`config.mk`:
```
export PLATFORM = ihp-sg13g2
export DESIGN_NAME = lsu_align
export DESIGN_NICKNAME = d
export VERILOG_FILES = /design/src/rtl/lsu_pkg.sv /design/src/rtl/lsu_lane_extend.sv /design/src/rtl/lsu_align.sv
export SDC_FILE = /design/constraint.sdc
export NUM_CORES = 1
export LEC_CHECK = 0
export ABC_AREA = 1
export BUFFER_PORTS_ARGS = -buffer_cell sg13g2_buf_2
export CORE_AREA = 20 20 172 175
export CTS_CLUSTER_SIZE = 6
export DETAILED_ROUTE_END_ITERATION = 10
export DIE_AREA = 0 0 192 195
export PLACE_DENSITY = 0.74
export SYNTH_ARGS = -nofsm -noshare
export SYNTH_HDL_FRONTEND = slang
export SYNTH_SLANG_ARGS = --single-unit
```
`constraint.sdc`:
```
create_clock -name clk -period 1.9 [get_ports clk]
set_input_delay 0.095 -clock clk [delete_from_list [all_inputs] [get_ports clk]]
set_output_delay 0.095 -clock clk [all_outputs]
set_load 0.01 [all_outputs]
```
`src/rtl/lsu_pkg.sv`:
```
// Shared encodings, FSM states and byte-lane mask helper for the load/store alignment unit.
package lsu_pkg;

  localparam logic [1:0] SZ_B = 2'b00;
  localparam logic [1:0] SZ_H = 2'b01;
  localparam logic [1:0] SZ_W = 2'b10;
  localparam logic [1:0] SZ_D = 2'b11;

  typedef enum logic [2:0] {
    ST_IDLE,
    ST_ISSUE0,
    ST_WAIT0,
    ST_ISSUE1,
    ST_WAIT1,
    ST_RESP
  } state_e;

  // Lane mask spanning two words so the overflow into the next word is kept.
  function automatic logic [15:0] byte_mask(input logic [1:0] size, input logic [2:0] off);
    logic [15:0] m;
    case (size)
      SZ_B:    m = 16'h0001;
      SZ_H:    m = 16'h0003;
      SZ_W:    m = 16'h000F;
      default: m = 16'h00FF;
    endcase
    return m << off;
  endfunction

endpackage

```
`src/rtl/lsu_lane_extend.sv`:
```
// Load data extraction: shifts the two-beat window down by the byte offset,
// masks to the access size and sign- or zero-extends to XLEN.
module lsu_lane_extend
  import lsu_pkg::*;
#(
  parameter int XLEN  = 32,
  parameter int OFF_W = 2
) (
  input  logic [2*XLEN-1:0] i_data,
  input  logic [OFF_W-1:0]  i_off,
  input  logic [1:0]        i_size,
  input  logic              i_uns,
  output logic [XLEN-1:0]   o_data
);

  logic [XLEN-1:0] w_sh;
  logic [XLEN-1:0] w_mask;
  logic            w_sign;

  assign w_sh   = XLEN'(i_data >> {i_off, 3'b000});
  // A full-width shift yields zero, so a native-width access gets an all-ones mask.
  assign w_mask = ~({XLEN{1'b1}} << (8 << i_size));

  always_comb begin
    w_sign = 1'b0;
    case (i_size)
      SZ_B:    w_sign = w_sh[7];
      SZ_H:    w_sign = w_sh[15];
      SZ_W:    w_sign = w_sh[31];
      default: w_sign = w_sh[XLEN-1];
    endcase
  end

  assign o_data = (w_sh & w_mask) | ((w_sign && !i_uns) ? ~w_mask : '0);

endmodule

```
`src/rtl/lsu_align.sv`:
```
// Load/store alignment unit between execute and a word-wide memory port.
// Define LSU_SPLIT_MISALIGNED_EN to run word-crossing accesses as two beats.
module lsu_align
  import lsu_pkg::*;
#(
  parameter int XLEN   = 32,
  parameter int ADDR_W = 32
) (
  input  logic                clk,
  input  logic                rst_n,
  input  logic                req_valid,
  output logic                req_ready,
  input  logic                req_we,
  input  logic [1:0]          req_size,
  input  logic                req_unsigned,
  input  logic [ADDR_W-1:0]   req_addr,
  input  logic [XLEN-1:0]     req_wdata,
  output logic                mem_valid,
  input  logic                mem_ready,
  output logic                mem_we,
  output logic [ADDR_W-1:0]   mem_addr,
  output logic [XLEN/8-1:0]   mem_wstrb,
  output logic [XLEN-1:0]     mem_wdata,
  input  logic                mem_rvalid,
  input  logic [XLEN-1:0]     mem_rdata,
  output logic                resp_valid,
  input  logic                resp_ready,
  output logic [XLEN-1:0]     resp_rdata,
  output logic                resp_err
);

  localparam int BYTES = XLEN / 8;
  localparam int OFF_W = $clog2(BYTES);
`ifdef LSU_SPLIT_MISALIGNED_EN
  localparam int WW = 2 * XLEN;
`else
  localparam int WW = XLEN;
`endif
  localparam int SW = WW / 8;

  state_e r_state, w_state_nxt;

  logic [OFF_W-1:0]  w_off;
  logic              w_cross, w_illegal, w_err;
  logic [ADDR_W-1:0] w_addr_al;
  logic [WW-1:0]     w_wd_sh;
  logic [SW-1:0]     w_ws_sh;
  logic [2*XLEN-1:0] w_ext_in;
  logic [XLEN-1:0]   w_ext;

  logic              r_we, r_uns;
  logic [1:0]        r_size;
  logic [OFF_W-1:0]  r_off;
`ifdef LSU_SPLIT_MISALIGNED_EN
  logic              r_cross;
  logic [ADDR_W-1:0] r_addr1;
  logic [XLEN-1:0]   r_wd_hi;
  logic [BYTES-1:0]  r_ws_hi;
  logic [XLEN-1:0]   r_beat0;
`endif

  assign w_off     = req_addr[OFF_W-1:0];
  assign w_addr_al = {req_addr[ADDR_W-1:OFF_W], {OFF_W{1'b0}}};
  assign w_cross   = (32'(w_off) + (32'd1 << req_size)) > 32'(BYTES);
  assign w_illegal = (XLEN == 32) && (req_size == SZ_D);
  assign w_wd_sh   = WW'({{XLEN{1'b0}}, req_wdata} << {w_off, 3'b000});
  assign w_ws_sh   = SW'(byte_mask(req_size, 3'(w_off)));
`ifdef LSU_SPLIT_MISALIGNED_EN
  assign w_err     = w_illegal;
  assign w_ext_in  = (r_state == ST_WAIT1) ? {mem_rdata, r_beat0} : {{XLEN{1'b0}}, mem_rdata};
`else
  assign w_err     = w_illegal | w_cross;
  assign w_ext_in  = {{XLEN{1'b0}}, mem_rdata};
`endif

  assign req_ready = (r_state == ST_IDLE);

  lsu_lane_extend #(.XLEN(XLEN), .OFF_W(OFF_W)) u_ext (
    .i_data (w_ext_in),
    .i_off  (r_off),
    .i_size (r_size),
    .i_uns  (r_uns),
    .o_data (w_ext)
  );

  always_comb begin
    w_state_nxt = r_state;
    case (r_state)
      ST_IDLE:   if (req_valid) w_state_nxt = w_err ? ST_RESP : ST_ISSUE0;
      ST_ISSUE0: if (mem_ready) w_state_nxt = ST_WAIT0;
`ifdef LSU_SPLIT_MISALIGNED_EN
      ST_WAIT0:  if (mem_rvalid) w_state_nxt = r_cross ? ST_ISSUE1 : ST_RESP;
      ST_ISSUE1: if (mem_ready) w_state_nxt = ST_WAIT1;
      ST_WAIT1:  if (mem_rvalid) w_state_nxt = ST_RESP;
`else
      ST_WAIT0:  if (mem_rvalid) w_state_nxt = ST_RESP;
`endif
      ST_RESP:   if (resp_ready) w_state_nxt = ST_IDLE;
      default:   w_state_nxt = ST_IDLE;
    endcase
  end

  always_ff @(posedge clk or negedge rst_n) begin
    if (!rst_n) r_state <= ST_IDLE;
    else        r_state <= w_state_nxt;
  end

  always_ff @(posedge clk or negedge rst_n) begin
    if (!rst_n) begin
      mem_valid  <= 1'b0;
      mem_we     <= 1'b0;
      mem_addr   <= '0;
      mem_wstrb  <= '0;
      mem_wdata  <= '0;
      resp_valid <= 1'b0;
      resp_rdata <= '0;
      resp_err   <= 1'b0;
      r_we       <= 1'b0;
      r_uns      <= 1'b0;
      r_size     <= SZ_B;
      r_off      <= '0;
`ifdef LSU_SPLIT_MISALIGNED_EN
      r_cross    <= 1'b0;
      r_addr1    <= '0;
      r_wd_hi    <= '0;
      r_ws_hi    <= '0;
      r_beat0    <= '0;
`endif
    end else begin
      case (r_state)
        ST_IDLE: if (req_valid) begin
          r_we   <= req_we;
          r_uns  <= req_unsigned;
          r_size <= req_size;
          r_off  <= w_off;
`ifdef LSU_SPLIT_MISALIGNED_EN
          r_cross <= w_cross;
          r_addr1 <= w_addr_al + ADDR_W'(BYTES);
          r_wd_hi <= req_we ? w_wd_sh[WW-1:XLEN] : '0;
          r_ws_hi <= req_we ? w_ws_sh[SW-1:BYTES] : '0;
`endif
          if (w_err) begin
            resp_valid <= 1'b1;
            resp_err   <= 1'b1;
            resp_rdata <= '0;
          end else begin
            mem_valid <= 1'b1;
            mem_we    <= req_we;
            mem_addr  <= w_addr_al;
            mem_wstrb <= req_we ? w_ws_sh[BYTES-1:0] : '0;
            mem_wdata <= req_we ? w_wd_sh[XLEN-1:0] : '0;
          end
        end
        ST_ISSUE0, ST_ISSUE1: if (mem_ready) mem_valid <= 1'b0;
        ST_WAIT0: if (mem_rvalid) begin
`ifdef LSU_SPLIT_MISALIGNED_EN
          if (r_cross) begin
            r_beat0   <= mem_rdata;
            mem_valid <= 1'b1;
            mem_addr  <= r_addr1;
            mem_wstrb <= r_ws_hi;
            mem_wdata <= r_wd_hi;
          end else
`endif
          begin
            resp_valid <= 1'b1;
            resp_err   <= 1'b0;
            resp_rdata <= r_we ? '0 : w_ext;
          end
        end
        ST_WAIT1: if (mem_rvalid) begin
          resp_valid <= 1'b1;
          resp_err   <= 1'b0;
          resp_rdata <= r_we ? '0 : w_ext;
        end
        ST_RESP: if (resp_ready) resp_valid <= 1'b0;
        default: ;
      endcase
    end
  end

endmodule

```
==> run_results.csv, run 1 <==
group,metric,value,unit
sta,clock_skew,0.00314,ns
detailed_routing,drt-total-wl,26000,µm
setup_path,ff2ff_path_depth,8,
setup_path,r2r_setup_slack,0.28,ns
final_layout,final_nets,1008,
global_routing,busiest_layer,"Metal2",
detailed_routing,dr.pass1.iters,4,
final_layout,diodes,0,
synth,synth-seq-area-share,53.2,%
final_layout,area_growth,31.4,%
global_routing,gr-usage-metal2,22.4,%
clock_tree,cts_max_path_buffers,2,
detailed_routing,route.detailed.drc,0,
flow_run,cap_violations,0,
global_routing,grt_overflow,0,
sta,worst_pin_slew,0.313,ns
clock_tree,clkSinkCount,111,
sta,maxSlewViolCount,0,
setup_path,critPathKind,"flop to flop",
detailed_routing,metal4_length,669,µm
setup_path,endpoint,"mem_wdata[13]",
synth,synth_cell_types,27,
synth,netlist_instances,610,
sta,slew_headroom,87.5,%
sta,period_share,85.3,%
setup_path,cp-start-kind,"flop",
sta,rsz0062_at_grt,"false",
floorplanning,fp.dieH,195,µm
final_layout,seq_area,5440,µm²
detailed_routing,wl_metal2,13800,µm
synth,netlist_top_cells_area,"dfrbpq_1 53%, nand2_1 9.3%, mux2_1 6.9%",
floorplanning,taps,0,
final_layout,drive_gt1_share,30.7,%
synth,syn_area,10200,µm²
setup_path,worstPathRequired,2.08,ns
sta,setup_ws,0.279,ns
setup_path,critPathCaptureType,"flop",
detailed_routing,wire_per_inst,28.9,µm
outcome,violations,"max-fanout violations",
final_layout,most-common-layout-cells,"210 x buf_2, 131 x nand2_1, 111 x dfrbpq_1, 73 x o21ai_1, 67 x buf_1",
synth,ys.flop_type,"dfrbpq_1",
global_routing,grt_pass1_vias,5415,
outcome,outcome,"finished with violations",
power,power-per-cell-area,716,nW/µm²
clock_tree,cts-root-buf,"buf_8",
clock_tree,clk_latency,0.29,ns
global_routing,antenna_found_initial,0,
power,p_leak,0.693,µW
global_routing,grt_max_degree,17,
placed_design,dpl.hpwl,20300,µm
floorplanning,coreArea,22900,µm²
placed_design,gp_congestion,0.562,
sta,setup_viol,0,
setup_path,r2r_start,"r_state[2]",
synth,postSynthAreaPerCell,16.8,µm²
sta,finalSetupTns,0,ns
detailed_routing,drtIter0Drc,223,
floorplanning,io_pins,211,
placed_design,io_buffers,208,
setup_path,cp-startpoint,"r_state[2]",
floorplanning,die_x,192,µm
clock_tree,cts_tree,"built",
placed_design,numPlacedInstances,849,
setup_path,cp.arrival,1.80,ns
final_layout,final_cells,901,
global_routing,grtUsagemetal3,14.5,%
sta,final-hold-violation-count,0,
floorplanning,dieArea,37400,µm²
sta,max_freq,617,MHz
global_routing,grt_usage,9.10,%
synth,synth.largest_area_cell,"dfrbpq_1",
clock_tree,cts_buffers,17,
hold_path,hold_path.class,"input pin to flop",
synth,yosys_warnings,1,
detailed_routing,avgViaCountPerCell,5.68,
hold_path,hp-start,"req_we",
detailed_routing,vias,5120,
synth,ys_ff_latch,111,
setup_path,timing.rr.end,"mem_wdata[13]",
global_routing,grt_use_metal4,0.340,%
floorplanning,rows,40,
final_layout,fill_cells,1218,
setup_path,crit_fanout,8,
final_layout,final_common_cell,"buf_2",
sta,hold_ws,0.0158,ns
synth,synth_top_area_share,53.2,%
detailed_routing,wl_metal3,11500,µm
final_layout,multi_input_area,3980,µm²
sta,drv_fanout,1,
clock_tree,cts_max_level,4,
placed_design,pre_cts_ws,0.257,ns
clock_tree,clkTransAtPathRegs,0.03,ns
sta,fin_crit,1.62,ns
global_routing,grt_pass1_wl,38800,µm
clock_tree,cts.repair.resized,0,
power,peakVddDrop,0.0126,V
floorplanning,start_util,44.6,%
detailed_routing,ant_nets,0,
## Yosys cell counts (2+ instances only)
cell type / instances
dfrbpq_1: 111
buf_1: 16
nand3_1: 20
a21o_1: 9
nor2_2: 4
buf_2: 11
a221oi_1: 11
nand2_2: 40
a21oi_1: 29
a22oi_1: 13
inv_1: 46
nand2_1: 131
buf_4: 7
nor2b_1: 3
and2_1: 2
inv_2: 4
nor4_1: 3
nor3_1: 8
mux2_1: 39
nand2b_1: 4
nor2_1: 18
o21ai_1: 73
buf_8: 2
buf_16: 3
## layer usage
layer,share of wire (%),vias up
Metal1,-,2689
Metal4,2.6,0
Metal2,53,2324
Metal3,44,107
Metal5,0,-
## critical path, stage by stage (launching register included)
cell and delay [ns]:
dfrbpq_1 0.20, nor2_2 0.10, nand2_2 0.09, nor2b_1 0.24, nand2_2 0.25, buf_1 0.20
buf_1 0.16, nor4_1 0.14, a21o_1 0.11
## worst min path at each step
stage | cells after the start | end
floorplan | 1 | mem_valid
global placement | 2 | mem_valid
detailed placement | 2 | mem_valid
CTS | 3 | mem_wdata[1]
global route | 3 | mem_wdata[3]
finish | 2 | r_we
## sequential cells by signal, summed over array words and instances (netlist names)
signal	flops
resp_rdata	32
mem_valid	1
mem_wdata	32
r_size	2
r_state	3
mem_addr	30
resp_err	1
r_uns	1
mem_wstrb	4
r_off	2
resp_valid	1
r_we	1
mem_we	1
## logic make-up (layout without fill, tap and decap cells)
family / Yosys count / after routing / synth area share (%)
flops: 111 / 111 / 53.2
buf+inv: 91 / 381 / 7.91
other cells: 1 / 2 / 0.0709
mux: 39 / 39 / 6.92
simple gates: 233 / 233 / 18.9
compound gates: 135 / 135 / 13.1
## report_power, final
part           total, µW  switching [µW]  internal [µW]
Combinational       2960            1670           1290
Clock               1900             643           1260
Sequential          4750             325           4430
## cell type report
| class | instances | area share, % |
|---|---|---|
| Tie cell | 2 | 0.108 |
| Clock buffer | 17 | 5.58 |
| Timing Repair Buffer | 311 | 21.9 |
| Sequential cell | 111 | 40.5 |
| Multi-Input combinational cell | 407 | 29.6 |
| Inverter | 52 | 2.30 |
| Clock inverter | 1 | 0.0405 |
## stage by stage
step,area (µm²),utilization (%),power (µW)
finish,13400,58.6,9620
global route,13400,58.6,10100
CTS,13400,58.6,9650
detailed placement,12100,52.9,7680
global placement,12100,52.9,7640
floorplan,10200,-,6580
## timing repair
action                    CTS  global route
hold endpoints to repair   34             0
hold buffers               34             0
setup buffers               0             0
No activity file was read; power rests on OpenSTA's default activity.
==> run 2, diff against run 1 <==
--- a/config.mk
+++ b/config.mk
@@ -5,12 +5,14 @@
 export SDC_FILE = /design/constraint.sdc
 export NUM_CORES = 1
 export LEC_CHECK = 0
-export ABC_AREA = 1
+export ABC_AREA = 0
 export BUFFER_PORTS_ARGS = -buffer_cell sg13g2_buf_2
-export CORE_AREA = 20 20 172 175
+export CORE_AREA = 20 20 170 173
 export CTS_CLUSTER_SIZE = 6
 export DETAILED_ROUTE_END_ITERATION = 10
-export DIE_AREA = 0 0 192 195
+export DIE_AREA = 0 0 190 193
+export GPL_TIMING_DRIVEN = 0
+export HOLD_SLACK_MARGIN = 0.05
 export PLACE_DENSITY = 0.74
 export SYNTH_ARGS = -nofsm -noshare
 export SYNTH_HDL_FRONTEND = slang
==> run 2 against run 1 <==
  * The flow still finishes with violations (max-fanout violations)
  * Clock-buffer cell count unchanged
  * Area after synthesis decreased by 3.1%
  * Register-to-register slack got worse by 0.10 ns
  * Clock skew increased by 0.00084 ns
  * Critical endpoint is now mem_wdata[31]
  * Maximum frequency decreased by 6.0%
  * Total power increased by 2.5%
  * Sequential cell count unchanged
  * Sequential power increased by 3%
  * Worst hold slack improved by 0.041 ns
  * Wire length increased by 7.1%
  * Die area decreased by 2.1%
  * Synthesized cell count decreased by 12%
==> run_results.csv, run 2 <==
group,metric,value,unit
outcome,outcome,"finished with violations",
outcome,violations,"max-fanout violations",
global_routing,grt_pass1_vias,5622,
final_layout,most-common-layout-cells,"220 x buf_2, 111 x dfrbpq_1, 85 x nand2_1, 65 x buf_1",
final_layout,area_growth,40.2,%
detailed_routing,drt-total-wl,27900,µm
clock_tree,clk_latency,0.30,ns
setup_path,worstPathRequired,2.07,ns
placed_design,dpl.hpwl,21800,µm
floorplanning,coreArea,22100,µm²
setup_path,cp_cell_sequence,"buf_16 > buf_1 > nor2_2 > and2_1 > buf_4 > buf_2 > nand3_1 > buf_2 > buf_2 > buf_4 > buf_2 > o21ai_1",
synth,synth_cell_types,32,
synth,synth_common_cells,"111 x dfrbpq_1, 85 x nand2_1, 60 x mux2_1",
detailed_routing,ant_nets,0,
detailed_routing,wire_per_inst,32.0,µm
final_layout,drive_gt1_share,30.0,%
power,p_leak,0.638,µW
synth,netlist_instances,535,
sta,maxSlewViolCount,0,
setup_path,cp_slowest_cell,"dfrbpq_1",
floorplanning,taps,0,
clock_tree,cts-root-buf,"buf_8",
synth,yosys_warnings,1,
setup_path,crit_fanout,8,
synth,synth-seq-area-share,54.9,%
setup_path,critPathCaptureType,"flop",
global_routing,grt_pass1_wl,41500,µm
floorplanning,start_util,44.9,%
setup_path,crit_top_cell,"buf_2",
setup_path,cp-start-kind,"flop",
power,peakVddDrop,0.0274,V
clock_tree,cts_tree,"built",
sta,period_share,90.7,%
final_layout,top_regs,"mem_wdata: 32 flops, resp_rdata: 32 flops, mem_addr: 30 flops",
power,power-per-cell-area,710,nW/µm²
sta,setup_viol,0,
final_layout,final_common_cell,"buf_2",
detailed_routing,route.detailed.drc,0,
hold_path,hold_path.class,"input pin to flop",
placed_design,pre_cts_ws,0.00907,ns
sta,worst_pin_slew,0.349,ns
global_routing,grt_max_degree,17,
detailed_routing,drtIter0Drc,306,
global_routing,grt_overflow,0,
setup_path,critPathKind,"flop to flop",
global_routing,grt_usage,10.2,%
sta,slew_headroom,86.1,%
sta,fin_crit,1.72,ns
sta,clock_skew,0.00398,ns
placed_design,place_area,12200,µm²
final_layout,final_design_area_no_fill,13900,µm²
setup_path,timing.critical_path.max_delay_family,"buffers and inverters",
final_layout,final_nets,978,
sta,final-hold-violation-count,0,
floorplanning,fp.dieH,193,µm
synth,syn_area,9910,µm²
setup_path,path_buf_inv,8,
sta,rsz0062_at_grt,"false",
synth,synth_top_area_share,54.9,%
placed_design,gp_congestion,0.618,
synth,synth.largest_area_cell,"dfrbpq_1",
synth,netlist_top_cells_area,"dfrbpq_1 55%, mux2_1 11%, nand2_1 6.2%",
floorplanning,die_x,190,µm
final_layout,diodes,0,
synth,ys_ff_latch,111,
clock_tree,cts_max_level,4,
clock_tree,cts_buffers,17,
global_routing,antenna_found_initial,0,
sta,drv_fanout,1,
sta,setup_ws,0.176,ns
clock_tree,clkSinkCount,111,
detailed_routing,avgViaCountPerCell,6.03,
sta,max_freq,580,MHz
synth,postSynthAreaPerCell,18.5,µm²
clock_tree,postCtsSetupBuffers,0,
clock_tree,clkTransAtPathRegs,0.03,ns
setup_path,crit_path_max_incr_delay,0.20,ns
placed_design,io_buffers,204,
sta,finalSetupTns,0,ns
flow_run,cap_violations,0,
floorplanning,rows,39,
setup_path,cp.arrival,1.89,ns
synth,ys.flop_type,"dfrbpq_1",
synth,synth_most_common_cell,"dfrbpq_1",
detailed_routing,vias,5254,
floorplanning,dieArea,36700,µm²
clock_tree,cts_max_path_buffers,2,
detailed_routing,dr.pass1.iters,4,
floorplanning,io_pins,211,
run 2: changes by cell type after synthesis, sizes merged, moves of 5 or more:
| cell | change |
|---|---|
| a21oi | +5 |
| a221oi | -10 |
| a22oi | +30 |
| buf | +6 |
| inv | -30 |
| mux2 | +21 |
| nand2 | -86 |
| nand2b | +9 |
| nand3 | -15 |
| nor2 | -7 |
| nor2b | +11 |
| nor3 | +6 |
| o21ai | -23 |
run 2: metal layers:
| metal | vias up | track usage, % | routed length, µm |
|---|---|---|---|
| Metal1 | 2609 | - | - |
| Metal3 | 186 | 16.4 | 12900 |
| Metal2 | 2457 | 25.0 | 13700 |
| Metal5 | - | 0 | 3 |
| Metal4 | 2 | 0.645 | 1310 |
run 2: power breakdown:
part / switching (µW) / internal, µW
registers: 361 / 4550
clock network: 659 / 1260
logic: 1480 / 1540
run 2: area by class of cell:
type | count | area [µm²]
Timing Repair Buffer | 317 | 3220
Buffer | 45 | 562
Sequential cell | 111 | 5440
Tie cell | 2 | 14.5
Fill cell | 1058 | 8180
Inverter | 22 | 122
Multi-Input combinational cell | 356 | 3780
Clock inverter | 1 | 5.44
Clock buffer | 17 | 749
run 2: final timing paths:
kind / start / end / slack (ns) / cells past startpoint
worst max-delay path: r_state[2] / mem_wdata[31] / 0.18 / 12
worst min-delay path: req_wdata[10] / mem_wdata[18] / 0.06 / 3
worst max register to register: r_state[2] / mem_wdata[31] / 0.18 / 12
worst min register to register: mem_wdata[19] / mem_wdata[19] / 0.28 / 2
max in group asynchronous: rst_n / mem_addr[8] / 0.92 / 6
min in group asynchronous: rst_n / resp_rdata[9] / 0.28 / 3
run 2: worst min-delay path: stages:
cell and delay (ns):
buf_2 0.07, a22oi_1 0.09, o21ai_1 0.07
run 2: per-stage QoR:
stage | hold WS [ns] | util (%) | instances | power (µW)
5_1_grt | 0.0549 | 62.9 | 871 | 10300
3_3_place_gp | 0.249 | 53.3 | 740 | 7680
6_report | 0.0569 | 62.9 | 871 | 9860
3_5_place_dp | 0.250 | 55.1 | 793 | 7860
4_1_cts | 0.0507 | 62.9 | 871 | 9900
2_1_floorplan | 0.176 | - | 536 | 6500
run 2: logic make-up after synthesis:
group / Yosys count / synth area share [%]
compound gates: 140 / 14.1
buf+inv: 67 / 6.90
xor+xnor: 2 / 0.293
simple gates: 154 / 12.8
other cells: 1 / 0.0732
flops: 111 / 54.9
mux: 60 / 11.0
run 2: repair_timing:
item / 4_1_cts / 5_1_grt
setup endpoints to repair: 5 / 7
resized for setup: 1 / 2
hold endpoints to repair: 60 / 0
hold buffers: 60 / 0
==> run 3, diff against run 2 <==
--- a/config.mk
+++ b/config.mk
@@ -7,13 +7,15 @@
 export LEC_CHECK = 0
 export ABC_AREA = 0
 export BUFFER_PORTS_ARGS = -buffer_cell sg13g2_buf_2
-export CORE_AREA = 20 20 170 173
+export CELL_PAD_IN_SITES_DETAIL_PLACEMENT = 1
+export CELL_PAD_IN_SITES_GLOBAL_PLACEMENT = 1
+export CORE_AREA = 20 20 173 176
 export CTS_CLUSTER_SIZE = 6
 export DETAILED_ROUTE_END_ITERATION = 10
-export DIE_AREA = 0 0 190 193
+export DIE_AREA = 0 0 193 196
 export GPL_TIMING_DRIVEN = 0
 export HOLD_SLACK_MARGIN = 0.05
-export PLACE_DENSITY = 0.74
+export PLACE_DENSITY = 0.88
 export SYNTH_ARGS = -nofsm -noshare
 export SYNTH_HDL_FRONTEND = slang
 export SYNTH_SLANG_ARGS = --single-unit
==> run 3 against run 2 <==
  * The run still ends with max-fanout violations unresolved
  * Register-to-register slack lost 0.03 ns
  * Clock-buffer cell count unchanged
  * Worst hold slack gained 0.022 ns
  * Final area hardly changed
  * Utilization fell by 2.7 points
  * Via count up 6.3%
  * Global-route usage increased by 1.2 points
==> run_results.csv, run 3 (synthesis results as in run 2) <==
group,metric,value,unit
power,power-per-cell-area,724,nW/µm²
setup_path,crit_path_max_incr_delay,0.21,ns
power,combPwrFrac,31.4,%
detailed_routing,drt-total-wl,33600,µm
setup_path,timing.critical_path.max_delay_family,"buffers and inverters",
placed_design,pre_cts_ws,-0.000560,ns
sta,period_share,92.5,%
floorplanning,dieArea,37800,µm²
sta,setup_viol,0,
power,peakVddDrop,0.00870,V
power,power_frac_clock,19.4,%
power,power.switching,2700,µW
floorplanning,die_x,193,µm
detailed_routing,vias,5587,
floorplanning,fp.dieH,196,µm
clock_tree,clkSinkCount,111,
floorplanning,start_util,42.9,%
global_routing,grt_overflow,0,
global_routing,antenna_found_initial,0,
power,p_seq_share,49.2,%
final_layout,final_core_util,60.2,%
global_routing,grt_usage,11.4,%
clock_tree,cts-root-buf,"buf_8",
sta,rsz0062_at_grt,"false",
hold_path,hold_path.class,"input pin to flop",
global_routing,grt_max_degree,17,
detailed_routing,ant_nets,0,
setup_path,cp_slowest_cell,"buf_1",
final_layout,drive_gt1_share,30.2,%
clock_tree,cts_max_level,4,
clock_tree,clkTransAtPathRegs,0.03,ns
floorplanning,taps,0,
setup_path,cp_cell_sequence,"buf_4 > buf_1 > inv_1 > buf_1 > nand3_1 > nand3_1 > o21ai_1 > buf_2 > buf_4 > buf_1 > nand2_1",
setup_path,critPathCaptureType,"flop",
power,p_leak,0.608,µW
power,internal_power,7360,µW
setup_path,crit_fanout,8,
sta,slew_headroom,86.0,%
setup_path,critPathKind,"flop to flop",
final_layout,most-common-layout-cells,"222 x buf_2, 111 x dfrbpq_1, 85 x nand2_1, 61 x buf_1, 61 x dlygate4sd3_1",
floorplanning,rows,40,
floorplanning,coreArea,23100,µm²
sta,max_freq,569,MHz
global_routing,grt_pass1_wl,47100,µm
flow_run,cap_violations,0,
global_routing,grt_pass1_vias,5769,
placed_design,dpl.hpwl,23700,µm
placed_design,io_buffers,204,
final_layout,top_regs,"mem_wdata: 32 flops, resp_rdata: 32 flops, mem_addr: 30 flops",
outcome,outcome,"finished with violations",
outcome,violations,"max-fanout violations",
setup_path,crit_top_cell,"buf_1",
setup_path,cp-start-kind,"flop",
placed_design,gp_congestion,0.608,
final_layout,final_nets,977,
sta,finalSetupTns,0,ns
sta,setup_ws,0.143,ns
setup_path,cp.arrival,1.94,ns
sta,clock_skew,0.0142,ns
clock_tree,cts_max_path_buffers,2,
sta,final-hold-violation-count,0,
detailed_routing,wire_per_inst,38.6,µm
power,swShare,26.8,%
sta,drv_fanout,1,
sta,worst_pin_slew,0.350,ns
floorplanning,io_pins,211,
clock_tree,cts_buffers,17,
clock_tree,clk_latency,0.31,ns
sta,hold_ws,0.0784,ns
detailed_routing,avgViaCountPerCell,6.42,
final_layout,area_growth,40.2,%
final_layout,final_common_cell,"buf_2",
sta,maxSlewViolCount,0,
detailed_routing,route.detailed.drc,0,
detailed_routing,dr.pass1.iters,4,
final_layout,diodes,0,
detailed_routing,drtIter0Drc,398,
setup_path,worstPathRequired,2.08,ns
setup_path,path_buf_inv,7,
sta,fin_crit,1.76,ns
clock_tree,cts_tree,"built",
==> run 3: changes by cell type in the layout (fill, tap and decap cells not counted), sizes merged <==
cell / before / now
dlygate4sd3: 60 / 61
buf: 319 / 317
==> run 3: final timing paths <==
kind,start,end,slack [ns],cells after the start
max in group asynchronous,rst_n,mem_addr[9],0.84,5
hold / removal,req_valid,resp_err,0.08,4
hold reg to reg,mem_wstrb[3],mem_wstrb[3],0.29,2
setup / recovery,r_off[0],resp_rdata[28],0.14,11
setup reg to reg,r_off[0],resp_rdata[28],0.14,11
min in group asynchronous,rst_n,resp_rdata[25],0.13,2
==> run 3: worst register-to-register path: stages, from the launching register on <==
cell	delay, ns
dfrbpq_1	0.18
buf_4	0.10
buf_1	0.21
inv_1	0.13
buf_1	0.19
nand3_1	0.10
nand3_1	0.11
o21ai_1	0.11
buf_2	0.14
buf_4	0.13
buf_1	0.16
nand2_1	0.09
==> run 3: power groups by stage <==
stage	registers [µW]	clock network [µW]	logic, µW
floorplan	5040	0	1460
global placement	4900	0	2790
detailed placement	4940	0	2980
CTS	4920	1960	3090
global route	5010	2060	3420
finish	4950	1950	3160
==> run 3: area by class of cell <==
class	count	area, µm²
fillers	1458	9180
flip-flops and latches	111	5440
multi-input cells	356	3780
repair buffers	316	3230
clock buffers	17	749
plain buffers	45	562
inverters	22	122
tie cells	2	14.5
clock inverters	1	5.44
==> run 3: through the flow <==
stage | instance area (µm²) | total power (µW) | cells
2_1_floorplan | 9920 | 6500 | 536
3_3_place_gp | 11800 | 7690 | 740
5_1_grt | 13900 | 10500 | 870
4_1_cts | 13800 | 9960 | 867
3_5_place_dp | 12100 | 7920 | 791
6_report | 13900 | 10100 | 870
==> run 3: metal layers <==
| layer | up-vias | GRT usage, % | wire (µm) |
|---|---|---|---|
| Metal1 | 2612 | - | - |
| Metal2 | 2724 | 29.6 | 17700 |
| Metal3 | 249 | 16.7 | 13900 |
| Metal4 | 2 | 0.917 | 2000 |
| Metal5 | - | 0 | 10 |
==> run 3: timing repair <==
| action | 4_1_cts | 5_1_grt |
|---|---|---|
| setup buffers | 0 | 0 |
| endpoints found under the setup margin | 7 | 11 |
| hold buffers | 58 | 3 |
| gates resized for setup | 1 | 4 |
| hold endpoints to repair | 59 | 3 |
| gates cloned | 0 | 0 |
